**src/rtl/car_sensor_fsm.sv**
```systemverilog
// Parking-gate front end: synchronises and debounces two photo sensors, then tracks car passages.
// Optional sticky error flag and internal error counter enabled by defining CAR_SENSOR_ERR_EN.
module car_sensor_fsm #(
    parameter int SYNC_STAGES  = 2,
    parameter int DEBOUNCE_CYC = 4,
    parameter int CNT_W        = 3
) (
    input  logic clk,
    input  logic reset_n,
    input  logic a_pin,
    input  logic b_pin,
    output logic inc,
    output logic dec,
    output logic busy,
    output logic err
);

    typedef enum logic [2:0] {IDLE, EN1, EN2, EN3, EX1, EX2, EX3, RESYNC} state_t;

    localparam logic [CNT_W-1:0] CNT_LAST = CNT_W'(DEBOUNCE_CYC - 1);

    logic [SYNC_STAGES-1:0] a_sync, b_sync;
    logic [1:0]             s, s_prev, f;
    logic [CNT_W-1:0]       cnt, cnt_nxt;
    logic                   changed;
    state_t                 state, nxt;
    logic                   inc_nxt, dec_nxt;

    assign s = {a_sync[SYNC_STAGES-1], b_sync[SYNC_STAGES-1]};

    always_ff @(posedge clk or negedge reset_n) begin
        if (!reset_n) begin
            a_sync <= '0;
            b_sync <= '0;
        end else begin
            a_sync <= {a_sync[SYNC_STAGES-2:0], a_pin};
            b_sync <= {b_sync[SYNC_STAGES-2:0], b_pin};
        end
    end

    // The edge on which s changes counts as the first stable cycle, so f
    // follows after DEBOUNCE_CYC consecutive edges observing the same pair.
    always_comb begin
        changed = (s != s_prev);
        cnt_nxt = changed ? '0 : cnt + CNT_W'(1);
    end

    always_ff @(posedge clk or negedge reset_n) begin
        if (!reset_n) begin
            s_prev <= '0;
            f      <= '0;
            cnt    <= '0;
        end else begin
            s_prev <= s;
            if (s != f && cnt_nxt == CNT_LAST) begin
                f   <= s;
                cnt <= '0;
            end else if (changed || s == f) begin
                cnt <= '0;
            end else begin
                cnt <= cnt_nxt;
            end
        end
    end

    always_comb begin
        nxt     = state;
        inc_nxt = 1'b0;
        dec_nxt = 1'b0;
        case (state)
            IDLE: case (f)
                2'b10:   nxt = EN1;
                2'b01:   nxt = EX1;
                2'b11:   nxt = RESYNC;
                default: nxt = IDLE;
            endcase
            EN1: case (f)
                2'b11:   nxt = EN2;
                2'b00:   nxt = IDLE;
                2'b01:   nxt = RESYNC;
                default: nxt = EN1;
            endcase
            EN2: case (f)
                2'b01:   nxt = EN3;
                2'b10:   nxt = EN1;
                2'b00:   nxt = RESYNC;
                default: nxt = EN2;
            endcase
            EN3: case (f)
                2'b00:   begin nxt = IDLE; inc_nxt = 1'b1; end
                2'b11:   nxt = EN2;
                2'b10:   nxt = RESYNC;
                default: nxt = EN3;
            endcase
            EX1: case (f)
                2'b11:   nxt = EX2;
                2'b00:   nxt = IDLE;
                2'b10:   nxt = RESYNC;
                default: nxt = EX1;
            endcase
            EX2: case (f)
                2'b10:   nxt = EX3;
                2'b01:   nxt = EX1;
                2'b00:   nxt = RESYNC;
                default: nxt = EX2;
            endcase
            EX3: case (f)
                2'b00:   begin nxt = IDLE; dec_nxt = 1'b1; end
                2'b11:   nxt = EX2;
                2'b01:   nxt = RESYNC;
                default: nxt = EX3;
            endcase
            RESYNC:  nxt = (f == 2'b00) ? IDLE : RESYNC;
            default: nxt = IDLE;
        endcase
    end

    always_ff @(posedge clk or negedge reset_n) begin
        if (!reset_n) begin
            state <= IDLE;
            inc   <= 1'b0;
            dec   <= 1'b0;
            busy  <= 1'b0;
        end else begin
            state <= nxt;
            inc   <= inc_nxt;
            dec   <= dec_nxt;
            busy  <= (nxt != IDLE);
        end
    end

`ifdef CAR_SENSOR_ERR_EN
    logic [7:0] err_cnt;
    logic       enter_resync;

    assign enter_resync = (nxt == RESYNC) && (state != RESYNC);

    always_ff @(posedge clk or negedge reset_n) begin
        if (!reset_n) begin
            err     <= 1'b0;
            err_cnt <= '0;
        end else if (enter_resync) begin
            err <= 1'b1;
            if (err_cnt != 8'hFF) err_cnt <= err_cnt + 8'd1;
        end
    end
`else
    assign err = 1'b0;
`endif

endmodule

```
**config.mk**
```make
export PLATFORM = asap7
export DESIGN_NAME = car_sensor_fsm
export DESIGN_NICKNAME = d
export VERILOG_FILES = /design/src/rtl/car_sensor_fsm.sv
export SDC_FILE = /design/constraint.sdc
export NUM_CORES = 1
export LEC_CHECK = 0
export ABC_AREA = 1
export BUFFER_PORTS_ARGS = -buffer_cell BUFx2_ASAP7_75t_R
export CELL_PAD_IN_SITES_DETAIL_PLACEMENT = 1
export CELL_PAD_IN_SITES_GLOBAL_PLACEMENT = 2
export CORE_ASPECT_RATIO = 1.1
export CORE_MARGIN = 0.5
export CORE_UTILIZATION = 41
export CORNER = WC
export DETAILED_ROUTE_END_ITERATION = 7
export GPL_ROUTABILITY_DRIVEN = 0
export GPL_TIMING_DRIVEN = 1
export PLACE_DENSITY = 0.91
export SLEW_MARGIN = 40
export SYNTH_ARGS = -nofsm -noshare
export SYNTH_HDL_FRONTEND = slang
export SYNTH_SLANG_ARGS = --single-unit
```
**constraint.sdc**
```tcl
# times in ps, capacitances in fF
create_clock -name clk -period 440 [get_ports clk]
set_input_delay 132 -clock clk [delete_from_list [all_inputs] [get_ports clk]]
set_output_delay 132 -clock clk [all_outputs]
set_load 1 [all_outputs]
```
==> results of run 1 <==
[metrics by stage]
| step | power, mW | area [µm²] |
|---|---|---|
| CTS | 0.1704 | 17.04 |
| global route | 0.1763 | 17.04 |
| global placement | 0.1446 | 16.62 |
| finish | 0.1694 | 17.04 |
| floorplan | 0.1537 | 15.76 |
| detailed placement | 0.1467 | 16.62 |
[logic make-up (layout without fill, tap and decap cells)]
family          count (synthesis)  after routing  share of synthesized area, %
simple gates                   29             29                         22.85
buf+inv                        23             27                         12.10
compound gates                 17             17                         12.88
flops                          17             17                         42.79
xor+xnor                        8              8                         8.809
other cells                     2             18                        0.5808
[layout make-up]
class,count,area [µm²]
tap,46,1.341
timing repair buffer,6,0.4374
sequential,17,6.444
clock buffer,4,0.4228
tie,18,0.7873
inverter,17,0.9040
fill,235,18.50
multi-input combinational,54,6.707
[critical path: stages (launching register included)]
cell and delay [ps]:
DFFASRHQNx1_ASAP7_75t_R 153, XNOR2x1_ASAP7_75t_R 65, NAND2x2_ASAP7_75t_R 29, AND3x4_ASAP7_75t_R 44
NAND2x2_ASAP7_75t_R 22, AND2x4_ASAP7_75t_R 32
[cells in the final DEF, fill, tap and decap left out, types with 5 or more instances in the layout]
| master | n |
|---|---|
| BUFx2_ASAP7_75t_R | 9 |
| OAI21x1_ASAP7_75t_R | 9 |
| DFFASRHQNx1_ASAP7_75t_R | 17 |
| NAND2x1_ASAP7_75t_R | 7 |
| INVx1_ASAP7_75t_R | 11 |
| NAND2x2_ASAP7_75t_R | 5 |
| TIEHIx1_ASAP7_75t_R | 17 |
[registers in the layout, summed over array words and instances (netlist names)]
signal	cells
a_sync	2
b_sync	2
busy	1
cnt	3
dec	1
f	2
inc	1
s_prev	2
state	3
[report_power, final]
group / switching (mW) / total [mW] / internal, mW
registers: 0.0164 / 0.0573 / 0.0408
logic: 0.0491 / 0.0878 / 0.0386
clock network: 0.0114 / 0.0243 / 0.0129
[final timing paths]
kind / end / slack [ps] / depth (start not counted)
max: cnt[0] / 70 / 5
min: a_sync[0] / 56 / 1
max reg2reg: cnt[0] / 70 / 5
min reg2reg: b_sync[1] / 67 / 1
max in group asynchronous: dec / 340 / 1
min in group asynchronous: f[0] / 66 / 1
[per-layer routing]
layer	GRT usage (%)	up-vias	part of all wire (%)	wire (µm)
M6	0	0	0	0
M2	11.26	433	33	66
M4	1.687	10	5.5	11
M5	3.815	0	4.0	8
M1	-	308	-	-
M3	12.88	24	56	113
M7	0	-	0	0
==> impl_metrics.json, run 1 <==
{
  "status": "complete, no violations",
  "synth_most_common_cell": "DFFASRHQNx1_ASAP7_75t_R",
  "largest_net_degree_at_the_start_of_global_routing": 18,
  "setup_slack_after_layout_ps": 70.10,
  "insertion_delay_ps": 68,
  "post_synth_inst_count": 96,
  "relSlewSlack_pct": 54.50,
  "die_h_um": 7.356,
  "synth_seq_cells": 17,
  "num_antenna_cells": 0,
  "groute.usage.overall_pct": 6.050,
  "cts-buffers-inserted": 3,
  "drt-wirelength-per-cell_um": 1.235,
  "crit_path_end_kind": "register",
  "numPortBuffers": 6,
  "yosys.area.top_type": "DFFASRHQNx1_ASAP7_75t_R",
  "crit_start": "f[1]",
  "yosysUniqueCellTypes": 31,
  "core_area_um2": 35.55,
  "synth.cells.most_frequent": "DFFASRHQNx1_ASAP7_75t_R, INVx1_ASAP7_75t_R, OAI21x1_ASAP7_75t_R, NAND2x1_ASAP7_75t_R, NAND2x2_ASAP7_75t_R",
  "fin_nets": 121,
  "h_tree_lvls": 1,
  "post_synth_main_area_contributors": "DFFASRHQNx1_ASAP7_75t_R, OAI21x1_ASAP7_75t_R, NAND2x2_ASAP7_75t_R",
  "static-leakage-power_nw": 140.5,
  "path_clk_slew_ps": 48,
  "syn-mean-instance-area_um2": 0.1569,
  "via_count": 775,
  "fin_crit_sh_pct": 84.07,
  "crit_arrival_ps": 411,
  "std_cell_rows": 23,
  "detailedPlace.worstSlack_ps": 76.57,
  "post_layout_nonfiller_instances": 162,
  "drc": 0,
  "setup_tns_ps": 0,
  "firstDrtPassIters": 2,
  "grt_setup_unrepaired": "no",
  "post_cts.repair.setup_buffers": 0,
  "first_global_vias": 825,
  "cts_resized": 0,
  "placedCellCount": 158,
  "grt_pass1_wl_um": 348,
  "cts_root_cell": "BUFx2_ASAP7_75t_R",
  "first_iter_violations": 10,
  "dpl.hpwl_um": 170.6,
  "area_enclosed_by_the_die_boundary_um2": 49.86,
  "final_design_utilization_pct": 47.95,
  "vdd_ir_drop_max_mv": 5.066,
  "wirelength_um": 200,
  "synth.yosys.seq_area_share_pct": 42.79,
  "cts-hold-fix-buffers": 0,
  "critical_register_to_register_path_startpoint": "f[1]",
  "chip_width_um": 6.778,
  "fin_crit_ps": 369.9,
  "hold_violations": 0,
  "start_util_pct": 42.37,
  "tritoncts_clock_tree": "done",
  "total_clock_sinks": 17,
  "timing.hold.worst.class": "input pin to register",
  "power.density_mw_per_mm2": 9940,
  "globalRoute.totalOverflow": 0,
  "synthesis_to_layout_area_growth_pct": 13.17,
  "worstSetupStartpointType": "register",
  "clock_skew_ps": 6.336,
  "share_of_the_synthesized_area_in_the_top_cell_type_pct": 42.79,
  "path_class": "register to register",
  "detail-route-antenna-nets": 0,
  "timing.final.setup_violations": 0,
  "whs_ps": 56.23,
  "avgViaCountPerCell": 4.784,
  "synth-async-reset-ratio_pct": 100.0,
  "final_layout_size_suffix_gt1_share_pct": 31.03,
  "boundaryPins": 8,
  "syn_area_um2": 15.06,
  "hold_path_startpoint": "a_pin",
  "synth_top_flop_cell": "DFFASRHQNx1_ASAP7_75t_R",
  "crit_path_max_fanout": 7,
  "timing_worst_slew_pin_value_ps": 145.6,
  "fmaxAchievable_mhz": 2703,
  "cp.required_ps": 481,
  "cts.path.max_buffers": 2,
  "yosysWarningCount": 1,
  "slew_violations": 0,
  "max-cap-violations": 0
}
Note: power is estimated with default switching activity, not from simulation.
==> run 2: changes to the inputs <==
Settings changed: ABC_AREA 1 to 0, CORE_UTILIZATION 41 to 36, PLACE_DENSITY 0.91 to 0.87.
Clock period 440 ps to 310 ps, I/O delays scaled along.
==> run 2 against run 1 <==
  * The run now ends with setup timing unresolved
  * Utilization is 0.16 points lower
  * Highest routed layer unchanged
  * Register-to-register slack worse by 90 ps
  * Synthesized area is 14% lower
  * Cell count is 4.9% higher
==> impl_metrics.json, run 2 <==
{
  "cts-buffers-inserted": 3,
  "synth_seq_cells": 17,
  "synth.yosys.seq_area_share_pct": 50.00,
  "clock_skew_ps": 6.495,
  "slew_violations": 0,
  "syn_area_um2": 12.89,
  "boundaryPins": 8,
  "first_global_vias": 862,
  "max-cap-violations": 0,
  "std_cell_rows": 23,
  "numPortBuffers": 6,
  "hold_violations": 0,
  "worstSetupStartpointType": "register",
  "timing_worst_slew_pin_value_ps": 110.5,
  "final_layout_size_suffix_gt1_share_pct": 34.68,
  "fin_crit_sh_pct": 106.3,
  "share_of_the_synthesized_area_in_the_top_cell_type_pct": 50.00,
  "path_clk_slew_ps": 48,
  "start_util_pct": 36.96,
  "static-leakage-power_nw": 149.7,
  "yosys.area.top_type": "DFFASRHQNx1_ASAP7_75t_R",
  "insertion_delay_ps": 67,
  "layout_common_cells": "BUFx2_ASAP7_75t_R, DFFASRHQNx1_ASAP7_75t_R, TIEHIx1_ASAP7_75t_R",
  "area_enclosed_by_the_die_boundary_um2": 48.79,
  "synth.cells.most_frequent": "DFFASRHQNx1_ASAP7_75t_R, AND3x1_ASAP7_75t_R, INVx1_ASAP7_75t_R, OR3x1_ASAP7_75t_R, AO21x1_ASAP7_75t_R",
  "wirelength_um": 214,
  "grt_setup_unrepaired": "yes",
  "crit_path_max_fanout": 5,
  "largest_net_degree_at_the_start_of_global_routing": 18,
  "total_clock_sinks": 17,
  "dpl.hpwl_um": 161.7,
  "path_class": "register to register",
  "vdd_ir_drop_max_mv": 6.413,
  "num_antenna_cells": 0,
  "detail-route-antenna-nets": 0,
  "cp.required_ps": 350,
  "fmaxAchievable_mhz": 3035,
  "power.density_mw_per_mm2": 13780,
  "synth_top_flop_cell": "DFFASRHQNx1_ASAP7_75t_R",
  "fin_crit_ps": 329.5,
  "yosysWarningCount": 1,
  "synth-async-reset-ratio_pct": 100.0,
  "yosysUniqueCellTypes": 25,
  "setup_slack_after_layout_ps": -19.50,
  "relSlewSlack_pct": 65.47,
  "timing.final.setup_violations": 7,
  "avgViaCountPerCell": 5.265,
  "globalRoute.totalOverflow": 0,
  "synthesis_to_layout_area_growth_pct": 29.30,
  "tritoncts_clock_tree": "done",
  "post_synth_inst_count": 87,
  "synth_most_common_cell": "DFFASRHQNx1_ASAP7_75t_R",
  "crit_path_end_kind": "register",
  "fin_total_pwr_uw": 229.6,
  "crit_arrival_ps": 369,
  "cts.path.max_buffers": 2,
  "failing_checks": "setup timing",
  "chip_width_um": 6.705,
  "largest_registers": "cnt x3, state x3",
  "timing.hold.worst.class": "input pin to register",
  "groute.usage.overall_pct": 6.119,
  "firstDrtPassIters": 2,
  "drt-wirelength-per-cell_um": 1.259,
  "core_area_um2": 34.88,
  "fin_nets": 129,
  "cts_root_cell": "BUFx2_ASAP7_75t_R",
  "via_count": 895,
  "h_tree_lvls": 1,
  "syn-mean-instance-area_um2": 0.1481,
  "detailedPlace.worstSlack_ps": -17.50,
  "final_common_cell": "BUFx2_ASAP7_75t_R",
  "first_iter_violations": 14,
  "post_synth_main_area_contributors": "DFFASRHQNx1_ASAP7_75t_R, AND3x1_ASAP7_75t_R, OR3x1_ASAP7_75t_R",
  "drc": 0,
  "die_h_um": 7.276,
  "grt_pass1_wl_um": 364,
  "status": "complete, but fails checks"
}
## run 2: layout make-up
class	count	area, µm²
clock buffer	4	0.4228
sequential	17	6.444
tie	18	0.7873
multi-input combinational	51	5.278
fill	238	18.21
tap	46	1.341
inverter	12	0.5540
timing repair buffer	22	1.837
## run 2: report_power, final
part / leakage [nW] / switching [mW] / internal [mW] / total, mW
Sequential: 40.1 / 0.00888 / 0.0590 / 0.0679
Combinational: 103 / 0.0558 / 0.0713 / 0.127
Clock: 7.07 / 0.0162 / 0.0183 / 0.0346
Total: 150 / 0.0809 / 0.149 / 0.230
## run 2: through the flow
stage | cells | utilization, % | TNS (ps) | area [µm²] | hold slack (ps)
3_3_place_gp | 163 | 45.36 | -40.58 | 15.82 | 68.13
5_1_grt | 170 | 47.78 | -153.8 | 16.66 | 13.36
2_1_floorplan | 103 | - | -34.60 | 13.60 | 64.75
6_report | 170 | 47.78 | -92.36 | 16.66 | 18.04
3_5_place_dp | 163 | 45.36 | -60.18 | 15.82 | 69.26
4_1_cts | 169 | 47.37 | -97.08 | 16.52 | 16.03
## run 2: critical path, cell delays in order, from the launching register on
cell,delay [ps]
DFFASRHQNx1_ASAP7_75t_R,113
XNOR2x2_ASAP7_75t_R,65
OA211x2_ASAP7_75t_R,64
NAND2x1_ASAP7_75t_R,26
OA21x2_ASAP7_75t_R,35
## run 2: layer usage
layer,GRT usage [%],routed length [µm],vias to the layer above
M1,-,-,341
M2,13.79,84,520
M3,12.58,117,29
M4,1.611,9,5
M5,1.907,3,0
M6,0,0,0
M7,0,0,-
## run 2: what timing repair did
action / CTS / global route
pin swaps: 7 / 3
gates resized for setup: 1 / 2
setup endpoints to repair: 5 / 8
hold buffers: 0 / 0
setup buffers: 2 / 1
hold endpoints to repair: 0 / 0
## run 2: logic make-up (layout without fill, tap and decap cells)
logic type                Yosys count  after routing  synth area share, %
other                               2             18               0.6787
and+or+nand+nor                    29             29                20.14
xor gates and xnor gates            6              6                7.692
DFF                                17             17                50.00
buffers and inverters              17             38                8.371
AOI/OAI and AO/OA                  16             16                13.12
## run 2: worst paths after layout
kind                       startpoint        end  slack, ps  cells after the start
min reg2reg                 a_sync[0]  a_sync[1]         68                      1
min in group asynchronous     reset_n     cnt[0]         28                      1
max reg2reg                 b_sync[1]       f[1]        -20                      4
max in group asynchronous     reset_n   state[1]        247                      1
max                         b_sync[1]       f[1]        -20                      4
min                             a_pin  a_sync[0]         18                      1
==> run 3: changes to the inputs <==
Settings changed: CORE_ASPECT_RATIO 1.1 to unset, CORE_UTILIZATION 36 to 38, CTS_BUF_LIST set to BUFx8_ASAP7_75t_R, PLACE_DENSITY 0.87 to 0.91.
==> run 3 against run 2 <==
  * The run still ends with setup timing unresolved
  * Sequential power decreased by 1%
  * First-iteration DRC count grew to 4.4 times the previous value
  * Clock skew fell by 4.1 ps
  * Combinational power decreased by 3%
  * Clock power increased by 23%
  * Critical path type unchanged
==> impl_metrics.json, run 3 (synthesized netlist as in run 2, its figures left out) <==
{
  "cts.path.max_buffers": 2,
  "avgViaCountPerCell": 5.264,
  "netSwitchingFraction_pct": 34.61,
  "drc": 0,
  "firstDrtPassIters": 2,
  "clock_skew_ps": 2.370,
  "hold_path_startpoint": "b_pin",
  "total_clock_sinks": 17,
  "worstRegToRegCells": 4,
  "final_layout_size_suffix_gt1_share_pct": 33.88,
  "post_layout_nonfiller_instances": 163,
  "timing.final.setup_violations": 3,
  "num_antenna_cells": 0,
  "hold_violations": 0,
  "detailedPlace.worstSlack_ps": -23.59,
  "vdd_ir_drop_max_mv": 7.307,
  "power.density_mw_per_mm2": 14200,
  "cts_root_cell": "BUFx8_ASAP7_75t_R",
  "cts-hold-fix-buffers": 0,
  "drt-wirelength-per-cell_um": 1.387,
  "start_util_pct": 39.34,
  "crit_path_end_kind": "register",
  "wirelength_um": 226,
  "failing_checks": "setup timing",
  "crit-reg2reg-capture": "f[1]",
  "fmaxAchievable_mhz": 3016,
  "cts-buffers-inserted": 3,
  "largest_registers": "cnt x3, state x3",
  "insertion_delay_ps": 62,
  "grt_pass1_wl_um": 387,
  "fin_nets": 126,
  "die_h_um": 6.823,
  "std_cell_rows": 21,
  "crit_arrival_ps": 364,
  "number_of_cells_traversed_by_the_worst_hold_path": 1,
  "critical_register_to_register_path_startpoint": "b_sync[1]",
  "first_iter_violations": 62,
  "path_clk_slew_ps": 21,
  "final_design_utilization_pct": 49.98,
  "detail-route-antenna-nets": 0,
  "globalRoute.totalOverflow": 0,
  "relSlewSlack_pct": 64.81,
  "via_count": 858,
  "slew_violations": 0,
  "synthesis_to_layout_area_growth_pct": 27.03,
  "layout_common_cells": "DFFASRHQNx1_ASAP7_75t_R, TIEHIx1_ASAP7_75t_R, BUFx2_ASAP7_75t_R",
  "multi_input_comb_area_um2": 5.278,
  "cp.required_ps": 342,
  "worst-r2r-setup-slack_ps": -22,
  "boundaryPins": 8,
  "timing.hold.worst.class": "input pin to register",
  "tritoncts_clock_tree": "done",
  "first_global_vias": 867,
  "filler_cell_count": 228,
  "crit_path_max_fanout": 6,
  "timing_worst_slew_pin_value_ps": 112.6,
  "chip_width_um": 6.823,
  "fin_crit_sh_pct": 107.0,
  "h_tree_lvls": 1,
  "groute.usage.overall_pct": 7.077,
  "dpl.hpwl_um": 170.7,
  "sequentialPowerShare_pct": 28.9,
  "area_enclosed_by_the_die_boundary_um2": 46.55,
  "path_class": "register to register",
  "setup_slack_after_layout_ps": -21.61,
  "ff_latch_area_um2": 6.444,
  "max-cap-violations": 0,
  "fin_crit_ps": 331.6,
  "power.net_switching_uw": 80.45,
  "worstSetupStartpointType": "register",
  "largest_net_degree_at_the_start_of_global_routing": 18,
  "pwr-share-clk_pct": 18.3,
  "status": "complete, but fails checks",
  "numPortBuffers": 6,
  "placedCellCount": 158,
  "cellInternalPower_uw": 151.9,
  "core_area_um2": 32.76,
  "static-leakage-power_nw": 145.3,
  "hold-path-endpoint": "b_sync[0]",
  "grt_setup_unrepaired": "yes",
  "whs_ps": 31.40,
  "share_comb_of_total_power_pct": 52.8
}
run 3: layout make-up:
type / instances / share of cell area, %
clock inverters: 1 / 0.3562
tie cells: 18 / 4.809
flip-flops and latches: 17 / 39.36
multi-input cells: 51 / 32.24
repair buffers: 19 / 9.083
clock buffers: 3 / 3.206
well taps: 42 / 7.480
inverters: 12 / 3.473
run 3: how the worst max path moves through the flow:
stage	start	end	slack, ps	cells past startpoint
after floorplan	b_sync[1]	cnt[0]	-13	4
after global placement	b_sync[1]	f[0]	-19	4
after detailed placement	b_sync[1]	f[0]	-24	4
after CTS	b_sync[1]	f[1]	-25	4
after global routing	b_sync[1]	f[1]	-28	4
final	b_sync[1]	f[1]	-22	4
run 3: power by group through the flow:
| stage | registers (mW) | clock network [mW] | logic (mW) |
|---|---|---|---|
| 2_1_floorplan | 0.0703 | 0 | 0.0966 |
| 3_3_place_gp | 0.0676 | 0 | 0.115 |
| 3_5_place_dp | 0.0679 | 0 | 0.117 |
| 4_1_cts | 0.0670 | 0.0433 | 0.121 |
| 5_1_grt | 0.0681 | 0.0455 | 0.128 |
| 6_report | 0.0672 | 0.0426 | 0.123 |
run 3: worst max-delay path, stage by stage (launching register included):
cell and delay [ps]:
DFFASRHQNx1_ASAP7_75t_R 105, XNOR2x2_ASAP7_75t_R 66, OA211x2_ASAP7_75t_R 67, NAND2x1_ASAP7_75t_R 28, OA21x2_ASAP7_75t_R 35
run 3: through the flow:
step,area (µm²),setup TNS [ps],total power [mW]
final,16.37,-43.53,0.2325
after global routing,16.37,-64.58,0.2417
after CTS,16.32,-51.64,0.2308
after detailed placement,15.63,-57.16,0.1847
after global placement,15.63,-42.22,0.1829
after floorplan,13.60,-34.60,0.1669
run 3: timing repair:
action                                 in CTS  in global routing
setup buffers                               1                  0
endpoints found under the hold margin       0                  0
resized for setup                           2                  1
cloned                                      0                  0
setup endpoints to repair                   3                  6
pin swaps                                   4                  2
run 3: routing by layer:
| layer | routed length [µm] | vias up | GRT usage [%] |
|---|---|---|---|
| M1 | - | 335 | - |
| M2 | 85 | 489 | 15.74 |
| M3 | 123 | 27 | 14.84 |
| M4 | 11 | 7 | 1.624 |
| M5 | 6 | 0 | 2.597 |
| M6 | 0 | 0 | 0 |
| M7 | 0 | - | 0 |
